<file path="config.mk">
export PLATFORM = asap7
export DESIGN_NAME = tx_trn_arbiter
export DESIGN_NICKNAME = d
export VERILOG_FILES = /design/src/rtl/tx_trn_arbiter.sv
export SDC_FILE = /design/constraint.sdc
export NUM_CORES = 1
export LEC_CHECK = 0
export BUFFER_PORTS_ARGS = -buffer_cell BUFx2_ASAP7_75t_R
export CAP_MARGIN = 0
export CORE_UTILIZATION = 44
export CORNER = TC
export CTS_BUF_LIST = BUFx2_ASAP7_75t_R
export DETAILED_ROUTE_END_ITERATION = 6
export PLACE_DENSITY = 0.84
export SLEW_MARGIN = 20
export SYNTH_ARGS = -nofsm -noshare
export SYNTH_HDL_FRONTEND = slang
export SYNTH_SLANG_ARGS = --single-unit
</file>
<file path="constraint.sdc">
# times in ps, capacitances in fF
create_clock -name trn_clk -period 390 [get_ports trn_clk]
set_input_delay 39 -clock trn_clk [delete_from_list [all_inputs] [get_ports trn_clk]]
set_output_delay 39 -clock trn_clk [all_outputs]
set_load 10 [all_outputs]
</file>
<file path="src/rtl/tx_trn_arbiter.sv">
// tx_trn_arbiter
//   Shares one 64-bit TRN transmit interface among NUM_REQ TLP generators.
//   Turns are offered round-robin over the my_turn / driving_interface
//   handshake; the current owner's TRN and cfg_interrupt_n signals are muxed
//   onto the core with no added latency. Handshake violations and over-long
//   ownership are flagged with sticky status bits.
//
// Ports
//   trn_clk              TRN clock
//   reset                asynchronous, active-high reset
//   my_turn              one-hot turn offer (registered)
//   driving_interface    per-requester "I hold the interface"
//   req_trn_*            per-requester TRN buses, slice i = requester i
//   req_cfg_interrupt_n  per-requester interrupt request (active low)
//   trn_*                muxed TRN signals to the core
//   cfg_interrupt_n      muxed interrupt request to the core
//   owner                currently granted/offered index
//   protocol_error       sticky: a non-owner drove the interface
//   own_timeout          sticky: ownership lasted MAX_OWN cycles
module tx_trn_arbiter #(
    parameter int unsigned NUM_REQ      = 3,
    parameter int unsigned IDX_W        = 2,
    parameter int unsigned GRANT_WINDOW = 4,
    parameter int unsigned MAX_OWN      = 1024
) (
    input  logic                   trn_clk,
    input  logic                   reset,
    output logic [NUM_REQ-1:0]     my_turn,
    input  logic [NUM_REQ-1:0]     driving_interface,
    input  logic [64*NUM_REQ-1:0]  req_trn_td,
    input  logic [8*NUM_REQ-1:0]   req_trn_trem_n,
    input  logic [NUM_REQ-1:0]     req_trn_tsof_n,
    input  logic [NUM_REQ-1:0]     req_trn_teof_n,
    input  logic [NUM_REQ-1:0]     req_trn_tsrc_rdy_n,
    input  logic [NUM_REQ-1:0]     req_cfg_interrupt_n,
    output logic [63:0]            trn_td,
    output logic [7:0]             trn_trem_n,
    output logic                   trn_tsof_n,
    output logic                   trn_teof_n,
    output logic                   trn_tsrc_rdy_n,
    output logic                   cfg_interrupt_n,
    output logic [IDX_W-1:0]       owner,
    output logic                   protocol_error,
    output logic                   own_timeout
);

    localparam int unsigned WIN_W = $clog2(GRANT_WINDOW);
    localparam int unsigned OWN_W = $clog2(MAX_OWN + 1);

    typedef enum logic [1:0] {
        OFFER,
        OWNED,
        GAP
    } state_t;

    state_t             state;
    logic [IDX_W-1:0]   rr;
    logic [WIN_W-1:0]   win_cnt;
    logic [OWN_W-1:0]   own_cnt;
    logic [NUM_REQ-1:0] owner_mask;
    logic               stray;

    function automatic logic [IDX_W-1:0] next_idx(input logic [IDX_W-1:0] i);
        if (i == IDX_W'(NUM_REQ - 1)) begin
            return '0;
        end
        return i + 1'b1;
    endfunction

    function automatic logic [NUM_REQ-1:0] onehot(input logic [IDX_W-1:0] i);
        logic [NUM_REQ-1:0] v;
        v = '0;
        for (int unsigned k = 0; k < NUM_REQ; k++) begin
            if (i == IDX_W'(k)) begin
                v[k] = 1'b1;
            end
        end
        return v;
    endfunction

    // Any requester other than the owner that claims the interface or
    // asserts source-ready is a handshake violation; its inputs never reach
    // the mux because the select follows the owner register only.
    always_comb begin
        owner_mask = onehot(owner);
        stray      = (|(driving_interface & ~owner_mask)) |
                     (|(~req_trn_tsrc_rdy_n & ~owner_mask));
    end

    always_ff @(posedge trn_clk or posedge reset) begin
        if (reset) begin
            state          <= OFFER;
            rr             <= '0;
            owner          <= '0;
            my_turn        <= '0;
            win_cnt        <= '0;
            own_cnt        <= '0;
            protocol_error <= 1'b0;
            own_timeout    <= 1'b0;
        end else begin
            if (stray) begin
                protocol_error <= 1'b1;
            end

            case (state)
                OFFER: begin
                    // Ownership is tested before window expiry so a claim on
                    // the last offered cycle wins and rr does not advance.
                    if (driving_interface[rr]) begin
                        state   <= OWNED;
                        my_turn <= '0;
                        win_cnt <= '0;
                        own_cnt <= '0;
                        owner   <= rr;
                    end else if (my_turn == '0) begin
                        // First cycle out of reset: raise the offer without
                        // counting, so every window shows my_turn for
                        // GRANT_WINDOW full cycles.
                        my_turn <= onehot(rr);
                        owner   <= rr;
                    end else if (win_cnt == WIN_W'(GRANT_WINDOW - 1)) begin
                        rr      <= next_idx(rr);
                        owner   <= next_idx(rr);
                        my_turn <= onehot(next_idx(rr));
                        win_cnt <= '0;
                    end else begin
                        win_cnt <= win_cnt + 1'b1;
                    end
                end

                OWNED: begin
                    my_turn <= '0;
                    if (driving_interface[owner]) begin
                        if (own_cnt != OWN_W'(MAX_OWN)) begin
                            own_cnt <= own_cnt + 1'b1;
                        end
                        if (own_cnt == OWN_W'(MAX_OWN - 1)) begin
                            own_timeout <= 1'b1;
                        end
                    end else begin
                        rr      <= next_idx(owner);
                        own_cnt <= '0;
                        state   <= GAP;
                    end
                end

                GAP: begin
                    state   <= OFFER;
                    my_turn <= onehot(rr);
                    owner   <= rr;
                    win_cnt <= '0;
                end

                default: begin
                    state   <= OFFER;
                    my_turn <= '0;
                end
            endcase
        end
    end

    // Zero-latency output mux. Reset is folded in so the core sees the idle
    // pattern the moment reset asserts, even though owner resets to 0.
    always_comb begin
        trn_td          = '0;
        trn_trem_n      = '1;
        trn_tsof_n      = 1'b1;
        trn_teof_n      = 1'b1;
        trn_tsrc_rdy_n  = 1'b1;
        cfg_interrupt_n = 1'b1;
        if (!reset && (state != GAP)) begin
            for (int unsigned k = 0; k < NUM_REQ; k++) begin
                if (owner == IDX_W'(k)) begin
                    trn_td          = req_trn_td[64*k +: 64];
                    trn_trem_n      = req_trn_trem_n[8*k +: 8];
                    trn_tsof_n      = req_trn_tsof_n[k];
                    trn_teof_n      = req_trn_teof_n[k];
                    trn_tsrc_rdy_n  = req_trn_tsrc_rdy_n[k];
                    cfg_interrupt_n = req_cfg_interrupt_n[k];
                end
            end
        end
    end

endmodule

</file>
==> impl_metrics.yaml, run 1 <==
outcome:
  status: "finished with violations"
  violations: "setup timing"
die:
  dieArea_um2: 176
  die_w_um: 13.3
  initial_core_util_pct: 44.9
  rows: 41
  core_um2: 124
  die_y_um: 13.3
  pin_count: 316
global_route:
  grt_pass1_vias: 5682
  grt-ovfl-total: 0
  grt_max_degree: 81
  grt_usage_pct: 13.2
  grt_pass1_wl_um: 3000
synthesis:
  synth_top_flop_cell: "DFFASRHQNx1"
  synthTopCellsByCount: "AND2x2 (142), AO21x1 (81), AO22x1 (64), BUFx2 (47), INVx1 (37)"
  ys_ff_latch: 24
  synthCells: 527
  yosys_warnings: 1
  synth_simple_gate_area_share_pct: 33.4
  synth_compound_area_share_pct: 41.2
  synth_most_common_cell: "AND2x2"
  synth_top_area_cell: "AND2x2"
  ys_async_sr_fraction_pct: 100
  mappedNetlistArea_um2: 55.9
  synth_comb_area_leader: "compound AO/OA/AOI/OAI gates"
  synth.avg_cell_area_um2: 0.106
  yosysUniqueCellTypes: 25
  yosys-top-cells-area: "AND2x2 (22%), DFFASRHQNx1 (16%), AO22x1 (15%)"
  ys_seq_area_share_pct: 16.3
  synth_top_area_share_pct: 22.2
  synth_xor_xnor_area_share_pct: 0
  synth_fa_ha_area_share_pct: 0
sta:
  timing.final.hold_violations: 0
  rsz0062_at_grt: "no"
  tns_ps: -1675
  drv_slew: 0
  fmax_ghz: 2.29
  setup_ws_ps: -46.4
  period_share_pct: 112
  finalClockSkew_ps: 5.73
  worst_pin_slew_ps: 220
  period_minus_slack_ps: 436
  maxSlewHeadroom_pct: 31.2
  fin_hold_ws_ps: 32.4
  final-setup-viol-count: 64
min_path:
  min_path_type: "input pin to register"
  hold_depth: 4
  holdPathEnd: "protocol_error"
  min_from: "req_trn_tsrc_rdy_n[1]"
clock_tree:
  htree_levels: 1
  cts_buffer_depth: 2
  cts_tree: "done"
  root_buffer: "BUFx2"
  cts_buffers: 3
  cts_hold_buf: 0
  cts_sinks: 24
  worstSkewPairLatency_ps: 52
  cts.clk_slew.worst_paths_ps: 41
routing:
  vias_per_cell: 7.12
  antenna_left: 0
  drt-pass1-iter-count: 3
  via_count: 6528
  m4WireLength_um: 351
  route.m3.wl_um: 921
  wl_um: 2050
  drtIter0Drc: 130
  wl_m2_um: 589
  drc: 0
  wl_per_cell_um: 2.24
critical_path:
  crit_slowest_cell: "DFFASRHQNx1"
  crit_fanout: 76
  cp-start-kind: "register"
  regToRegStartpoint: "owner[1]"
  crit_arrival_ps: 397
  cp_common_cell: "AND2x2"
  r2r_cells: 7
  path_cells: "INVx2, AND2x2, NOR2x1, BUFx10, AND2x2, BUFx2"
  max_stage_delay_ps: 86
  cp-startpoint: "state[1]"
  worstReg2RegEnd: "own_cnt[0]"
  crit_required_ps: 351
  worst_setup_path_end_kind: "output port"
  path_class: "register to output port"
  ff2ff_setup_slack_ps: 61
placed_design:
  gp_congestion: 0.566
  io_buffers: 315
  dp_worst_setup_slack_ps: 51.7
  dp_hpwl_um: 1670
  dpl-instance-area_um2: 80.1
  dp.cells: 911
finish:
  multi_input_area_um2: 42.2
  diodes: 0
  nFillCells: 752
  nets: 1069
  stdcell_area_um2: 81.1
  drive_gt1_share_pct: 60.7
  area_growth_pct: 45.2
  final_util_pct: 65.2
  instances_no_fill: 917
  ff_latch_area_um2: 9.10
flow_run:
  cap_violations: 0
power_and_ir_drop:
  p_leak_nw: 66.5
  irDropWorstVdd_v: 0.0112
  p_per_area_nw_per_um2: 16600
  total_power_mw: 1.35
state kept, by name, indices dropped and copies added (netlist names):
name,cells
own_cnt,11
win_cnt,2
own_timeout,1
owner,2
protocol_error,1
my_turn,3
state,2
rr,2
repair_timing:
action,CTS,global route
cloned,0,0
pin swaps,0,2
endpoints found under the setup margin,12,70
setup buffers,0,2
gates resized for setup,1,10
cells in the final DEF, fill, tap and decap left out, drive strengths merged, types with 2 or more instances in the layout:
cell / count
OR3: 8
NAND2: 19
AO21: 81
TIEHI: 24
OR5: 2
AND2: 142
AND4: 4
OAI22: 4
OR4: 3
NOR2: 19
AND3: 6
AO32: 6
INV: 38
OA21: 6
AO22: 64
OR2: 5
OAI21: 13
BUF: 331
DFFASRHQN: 24
AO221: 2
AOI21: 14
OA211: 17
cell type report:
cell class / count / area share, %
multi-input cells: 418 / 52.0
tie cells: 24 / 1.29
clock inverters: 1 / 0.0899
repair buffers: 328 / 30.1
flip-flops and latches: 24 / 11.2
inverters: 37 / 2.05
clock buffers: 3 / 0.270
well taps: 82 / 2.95
routing by layer:
layer / vias up / share of wire, % / GRT usage (%)
M7: - / 0 / 0
M6: 0 / 0 / 0
M5: 0 / 9.2 / 6.41
M4: 199 / 17 / 5.31
M3: 648 / 45 / 25.1
M2: 3246 / 29 / 28.0
M1: 2435 / - / -
worst max-delay path, delay by kind of cell (launching register included):
kind	cells	cell delay, ps
simple gates	3	102
buf+inv	3	91
flops	1	86
power by group:
| part | leakage, nW | internal (mW) | switching, mW |
|---|---|---|---|
| Combinational | 62.5 | 0.483 | 0.728 |
| Sequential | 3.77 | 0.0808 | 0.0219 |
| Clock | 0.281 | 0.00911 | 0.0234 |
how the worst max path moves through the flow:
stage | to | slack [ps]
3_3_place_gp | own_cnt[0] | 54
3_5_place_dp | own_cnt[0] | 52
4_1_cts | trn_td[62] | 3
2_1_floorplan | trn_td[13] | 54
6_report | trn_td[6] | -46
5_1_grt | trn_td[62] | 2
cell families (layout without fill, tap and decap cells):
kind of cell / after synthesis / after routing
AO/OA/AOI/OAI: 208 / 208
AND/OR/NAND/NOR: 210 / 210
buffers and inverters: 84 / 369
other: 1 / 24
flip-flops: 24 / 24
Note: power is estimated with default switching activity, not from simulation.
==> inputs of run 2 (changes only) <==
--- a/config.mk
+++ b/config.mk
@@ -5,13 +5,14 @@
 export SDC_FILE = /design/constraint.sdc
 export NUM_CORES = 1
 export LEC_CHECK = 0
+export ABC_AREA = 1
 export BUFFER_PORTS_ARGS = -buffer_cell BUFx2_ASAP7_75t_R
 export CAP_MARGIN = 0
 export CORE_UTILIZATION = 44
 export CORNER = TC
 export CTS_BUF_LIST = BUFx2_ASAP7_75t_R
 export DETAILED_ROUTE_END_ITERATION = 6
-export PLACE_DENSITY = 0.84
+export PLACE_DENSITY = 0.85
 export SLEW_MARGIN = 20
 export SYNTH_ARGS = -nofsm -noshare
 export SYNTH_HDL_FRONTEND = slang
==> run 2 against run 1 <==
Effect of this change: the run still ends with setup timing unresolved; register-to-register slack worse by 3 ps; cell count down 4.7%; routed wire length up 4.8%; non-clock buffer count up 6; final area down 2.7%; clock-buffer cell count unchanged; synthesized area down 5.8%; critical path type unchanged.
==> impl_metrics.yaml, run 2 <==
flow_run:
  cap_violations: 0
sta:
  period_share_pct: 105
  period_minus_slack_ps: 408
  rsz0062_at_grt: "yes"
  maxSlewHeadroom_pct: 67.8
  drv_slew: 0
  finalClockSkew_ps: 4.63
  timing.final.hold_violations: 0
  fin_hold_ws_ps: 13.3
  fmax_ghz: 2.45
  final-setup-viol-count: 32
  setup_ws_ps: -18.4
  worst_pin_slew_ps: 103
synthesis:
  synth_top_area_cell: "AO22x1"
  synth_top_area_share_pct: 18.9
  ys_ff_latch: 24
  synth_most_common_cell: "AO21x1"
  synthCells: 477
  yosys-top-cells-area: "AO22x1 (19%), DFFASRHQNx1 (17%), AO21x1 (13%)"
  yosys_warnings: 1
  ys_async_sr_fraction_pct: 100
  yosysUniqueCellTypes: 29
  ys_seq_area_share_pct: 17.3
  mappedNetlistArea_um2: 52.6
  synthTopCellsByCount: "AO21x1 (78), AO22x1 (76), AND3x1 (72), BUFx2 (41), INVx1 (33)"
  synth.avg_cell_area_um2: 0.110
  synth_top_flop_cell: "DFFASRHQNx1"
placed_design:
  gp_congestion: 0.591
  dp_worst_setup_slack_ps: 47.3
  dpl-instance-area_um2: 76.9
  io_buffers: 315
  dp_hpwl_um: 1780
power_and_ir_drop:
  p_leak_nw: 64.6
  intPower_mw: 0.554
  irDropWorstVdd_v: 0.0115
  power_frac_comb_pct: 89.6
  switching_power_mw: 0.812
  total_power_mw: 1.37
  pwr-share-clk_pct: 2.4
  p_seq_share_pct: 8.0
  p_per_area_nw_per_um2: 17300
  switching_share_pct: 59.4
critical_path:
  crit_slowest_cell: "DFFASRHQNx1"
  max_stage_delay_ps: 90
  worstReg2RegEnd: "own_cnt[10]"
  regToRegStartpoint: "owner[1]"
  path_class: "register to output port"
  crit_required_ps: 351
  ff2ff_setup_slack_ps: 59
  cp-start-kind: "register"
  crit_fanout: 76
  worst_setup_path_end_kind: "output port"
  path_cells: "NAND2x1, INVx1, BUFx12, AO22x1, AO21x1, AND3x1, BUFx2"
  crit_arrival_ps: 369
  r2r_cells: 8
finish:
  nFillCells: 624
  largest_reg_flops: 11
  diodes: 0
  area_growth_pct: 49.9
  final_cell_mix: "BUFx2 (278), AO21x1 (78), AND3x1 (71)"
  final_util_pct: 67.0
  mostFrequentLayoutCell: "BUFx2"
  stdcell_area_um2: 78.9
  regMostFlops: "own_cnt"
  top_regs: "own_cnt: 11 flops, my_turn: 3 flops"
  drive_gt1_share_pct: 49.9
  nets: 1028
die:
  rows: 40
  dieArea_um2: 167
  core_um2: 118
  initial_core_util_pct: 44.7
  die_w_um: 12.9
  die_y_um: 12.9
  pin_count: 316
clock_tree:
  cts_sinks: 24
  cts_tree: "done"
  root_buffer: "BUFx2"
  cts_buffer_depth: 2
  worstSkewPairLatency_ps: 51
  cts_buffers: 3
  htree_levels: 1
  cts.clk_slew.worst_paths_ps: 44
routing:
  via_count: 6435
  drc: 0
  vias_per_cell: 7.36
  drt-pass1-iter-count: 3
  drtIter0Drc: 93
  antenna_left: 0
  wl_um: 2150
  wl_per_cell_um: 2.46
global_route:
  grt_max_degree: 77
  grt-ovfl-total: 0
  grt_busiest_layer: "M2"
  grt_pass1_vias: 5856
  use_m2_pct: 30.7
  use_m4_pct: 7.80
  grtUsagem3_pct: 27.6
  grt_pass1_wl_um: 3110
  grt_usage_pct: 14.6
outcome:
  status: "finished with violations"
  violations: "setup timing"
min_path:
  min_path_type: "input pin to asynchronous set/reset pin"
[run 2: layer usage]
metal | part of all wire, % | wire [µm] | vias up
M5 | 8.6 | 184 | 8
M4 | 21 | 457 | 215
M6 | 0 | 0 | 2
M7 | 0 | 0 | -
M1 | - | - | 2342
M2 | 27 | 579 | 3138
M3 | 43 | 927 | 730
[run 2: worst max-delay path by stage]
stage | from | endpoint | slack (ps) | cells after the start
finish | owner[1] | trn_td[57] | -18 | 7
floorplan | owner[0] | trn_td[50] | 75 | 7
global placement | owner[1] | trn_td[16] | 53 | 7
global route | owner[1] | trn_td[57] | -13 | 7
detailed placement | owner[1] | trn_td[16] | 47 | 7
CTS | owner[0] | trn_td[53] | 0.1 | 7
[run 2: area by class of cell]
class | instances | area [µm²] | share of cell area (%)
clock inverters | 1 | 0.0729 | 0.0924
well taps | 80 | 2.33 | 2.96
repair buffers | 334 | 25.8 | 32.6
multi-input cells | 370 | 38.5 | 48.8
flip-flops and latches | 24 | 9.10 | 11.5
clock buffers | 3 | 0.219 | 0.277
inverters | 38 | 1.87 | 2.37
tie cells | 24 | 1.05 | 1.33
[run 2: critical path: cells and delay by family, from the launching register on]
family	cells	cell delay, ps
buffers and inverters	3	86
flip-flops	1	90
AO/OA/AOI/OAI	2	70
AND/OR/NAND/NOR	2	44
[run 2: cells by family (layout without fill, tap and decap cells)]
family,count (synthesis),in the layout,synth area share [%]
compound gates,208,208,43.7
simple gates,159,160,28.3
buf+inv,83,376,10.1
flops,24,24,17.3
xor+xnor,2,2,0.609
other cells,1,24,0.0831
[run 2: power groups by stage]
stage	sequential [mW]	combinational, mW	clock, mW
floorplan	0.0936	0.998	0
global placement	0.112	1.15	0
detailed placement	0.113	1.16	0
CTS	0.109	1.17	0.0333
global route	0.111	1.26	0.0350
finish	0.110	1.22	0.0326
[run 2: metrics by stage]
| stage | cells | TNS [ps] |
|---|---|---|
| after floorplan | 500 | 0 |
| after global placement | 864 | 0 |
| after detailed placement | 864 | 0 |
| after CTS | 870 | 0 |
| after global routing | 874 | -217 |
| final | 874 | -264 |
[run 2: timing repair]
| item | 4_1_cts | 5_1_grt |
|---|---|---|
| setup buffers | 1 | 3 |
| pin swaps | 1 | 10 |
| hold buffers | 1 | 0 |
| cloned | 0 | 1 |
| endpoints found under the hold margin | 7 | 0 |
| gates resized for setup | 3 | 66 |
| setup endpoints to repair | 68 | 59 |
==> inputs of run 3 (changes only) <==
--- a/config.mk
+++ b/config.mk
@@ -8,6 +8,7 @@
 export ABC_AREA = 1
 export BUFFER_PORTS_ARGS = -buffer_cell BUFx2_ASAP7_75t_R
 export CAP_MARGIN = 0
+export CORE_ASPECT_RATIO = 1.75
 export CORE_UTILIZATION = 44
 export CORNER = TC
 export CTS_BUF_LIST = BUFx2_ASAP7_75t_R
==> run 3 against run 2 <==
Effect of this change: the run now ends clean; clock skew increased by 0.27 ps; final area increased by 0.59%; cell count increased by 3.2%; sequential cell count unchanged; global-route usage decreased by 0.59 points; die area increased by 1.0%; clock power about the same; total power decreased by 0.99%; via count decreased by 2.1%; sequential share of layout area decreased by 0.068 points.
==> impl_metrics.yaml, run 3 (same netlist as run 2, synthesis figures left out) <==
finish:
  area_growth_pct: 50.8
  diodes: 0
  final_util_pct: 67.6
  mostFrequentLayoutCell: "BUFx2"
  ff_latch_area_um2: 9.10
  nFillCells: 646
  nets: 1030
  drive_gt1_share_pct: 48.4
  final_cell_mix: "BUFx2 (289), AO21x1 (78), AO22x1 (76)"
  regMostFlops: "own_cnt"
  top_regs: "own_cnt: 11 flops, my_turn: 3 flops"
  multi_input_area_um2: 38.2
  largest_reg_flops: 11
sta:
  drv_slew: 0
  period_share_pct: 98.1
  period_minus_slack_ps: 383
  rsz0062_at_grt: "yes"
  worst_pin_slew_ps: 135
  finalClockSkew_ps: 4.90
  fmax_ghz: 2.61
  maxSlewHeadroom_pct: 57.9
  final-setup-viol-count: 0
  fin_hold_ws_ps: 13.6
  timing.final.hold_violations: 0
critical_path:
  ff2ff_setup_slack_ps: 72
  cp-startpoint: "owner[0]"
  worst_setup_path_end_kind: "output port"
  cp-start-kind: "register"
  max_stage_delay_ps: 85
  path_class: "register to output port"
  critPathCapture: "trn_td[20]"
  worstReg2RegEnd: "own_cnt[10]"
  regToRegStartpoint: "owner[0]"
  crit_required_ps: 351
  crit_arrival_ps: 344
  crit_fanout: 23
  r2r_cells: 9
  path_cells: "NAND2x1, INVx3, BUFx4f, AO22x1, AO21x1, AND3x1, BUFx2"
  crit_slowest_cell: "DFFASRHQNx1"
clock_tree:
  worstSkewPairLatency_ps: 52
  cts_buffer_depth: 2
  cts_buffers: 3
  htree_levels: 1
  cts.clk_slew.worst_paths_ps: 42
  cts_tree: "done"
  root_buffer: "BUFx2"
  cts_sinks: 24
routing:
  drtIter0Drc: 185
  wl_per_cell_um: 2.27
  antenna_left: 0
  drc: 0
  drt-pass1-iter-count: 4
  vias_per_cell: 6.98
  wl_um: 2050
  via_count: 6300
global_route:
  grt_max_degree: 62
  grt_pass1_vias: 5980
  grt-ovfl-total: 0
  grt_usage_pct: 14.0
  grt_pass1_wl_um: 3060
die:
  die_y_um: 16.5
  die_w_um: 10.3
  dieArea_um2: 169
  pin_count: 316
  rows: 53
  initial_core_util_pct: 44.8
  core_um2: 117
min_path:
  min_path_type: "input pin to register"
  hold_depth: 3
placed_design:
  dp_hpwl_um: 1710
  gp_congestion: 0.602
  io_buffers: 315
power_and_ir_drop:
  p_leak_nw: 63.4
  p_per_area_nw_per_um2: 17000
  irDropWorstVdd_v: 0.00517
outcome:
  status: "finished, final reports clean"
flow_run:
  cap_violations: 0
## run 3: cell types whose count changed in the layout (fill, tap and decap cells not counted), sizes merged
cell	before	now
BUF	337	340
NOR2	24	23
## run 3: what timing repair did
action / CTS / global route
setup endpoints to repair: 69 / 62
hold endpoints to repair: 0 / 0
resized for setup: 4 / 36
hold buffers: 0 / 0
setup buffers: 4 / 3
pin swaps: 1 / 1
## run 3: worst max-delay path: cells and delay by family, from the launching register on
kind	cells	cell delay [ps]
and+or+nand+nor	2	51
buffers and inverters	3	92
AOI/OAI and AO/OA	2	60
DFF	1	85
## run 3: worst min-delay path by stage
stage / from / endpoint / slack (ps)
floorplan: driving_interface[2] / state[1] / 51
global placement: own_timeout / own_timeout / 57
detailed placement: own_timeout / own_timeout / 56
CTS: driving_interface[2] / state[1] / 12
global route: driving_interface[2] / state[1] / 11
finish: driving_interface[2] / state[1] / 14
## run 3: metal layers
| metal | vias up | share of wire, % | wire length (µm) | track usage (%) |
|---|---|---|---|---|
| M1 | 2345 | - | - | - |
| M4 | 187 | 15 | 309 | 5.20 |
| M2 | 3149 | 28 | 583 | 27.1 |
| M7 | - | 0 | 0 | 0 |
| M5 | 2 | 9.6 | 196 | 7.14 |
| M3 | 617 | 47 | 959 | 29.1 |
| M6 | 0 | 0 | 0 | 0 |
## run 3: cell type report
| cell class | instances | area share, % |
|---|---|---|
| multi-input cells | 369 | 48.1 |
| repair buffers | 337 | 32.4 |
| tie cells | 24 | 1.32 |
| inverters | 38 | 2.39 |
| well taps | 106 | 3.89 |
| clock inverters | 1 | 0.0918 |
| clock buffers | 3 | 0.276 |
| flip-flops and latches | 24 | 11.5 |
## run 3: where the power goes
group          total (mW)  internal (mW)  leakage [nW]  switching, mW
registers          0.0985         0.0789          3.81         0.0196
clock network      0.0329        0.00910         0.281         0.0238
logic                1.22          0.459          59.3          0.762
## run 3: through the flow
stage	TNS [ps]	area (µm²)	std cells	power (mW)	worst slack (ps)
after floorplan	0	53.6	500	1.09	75.1
after global placement	0	77.7	891	1.26	47.1
after detailed placement	0	77.7	891	1.27	41.6
after CTS	0	78.5	899	1.32	1.92
after global routing	-1.62	79.4	902	1.39	-1.54
final	0	79.4	902	1.35	7.32
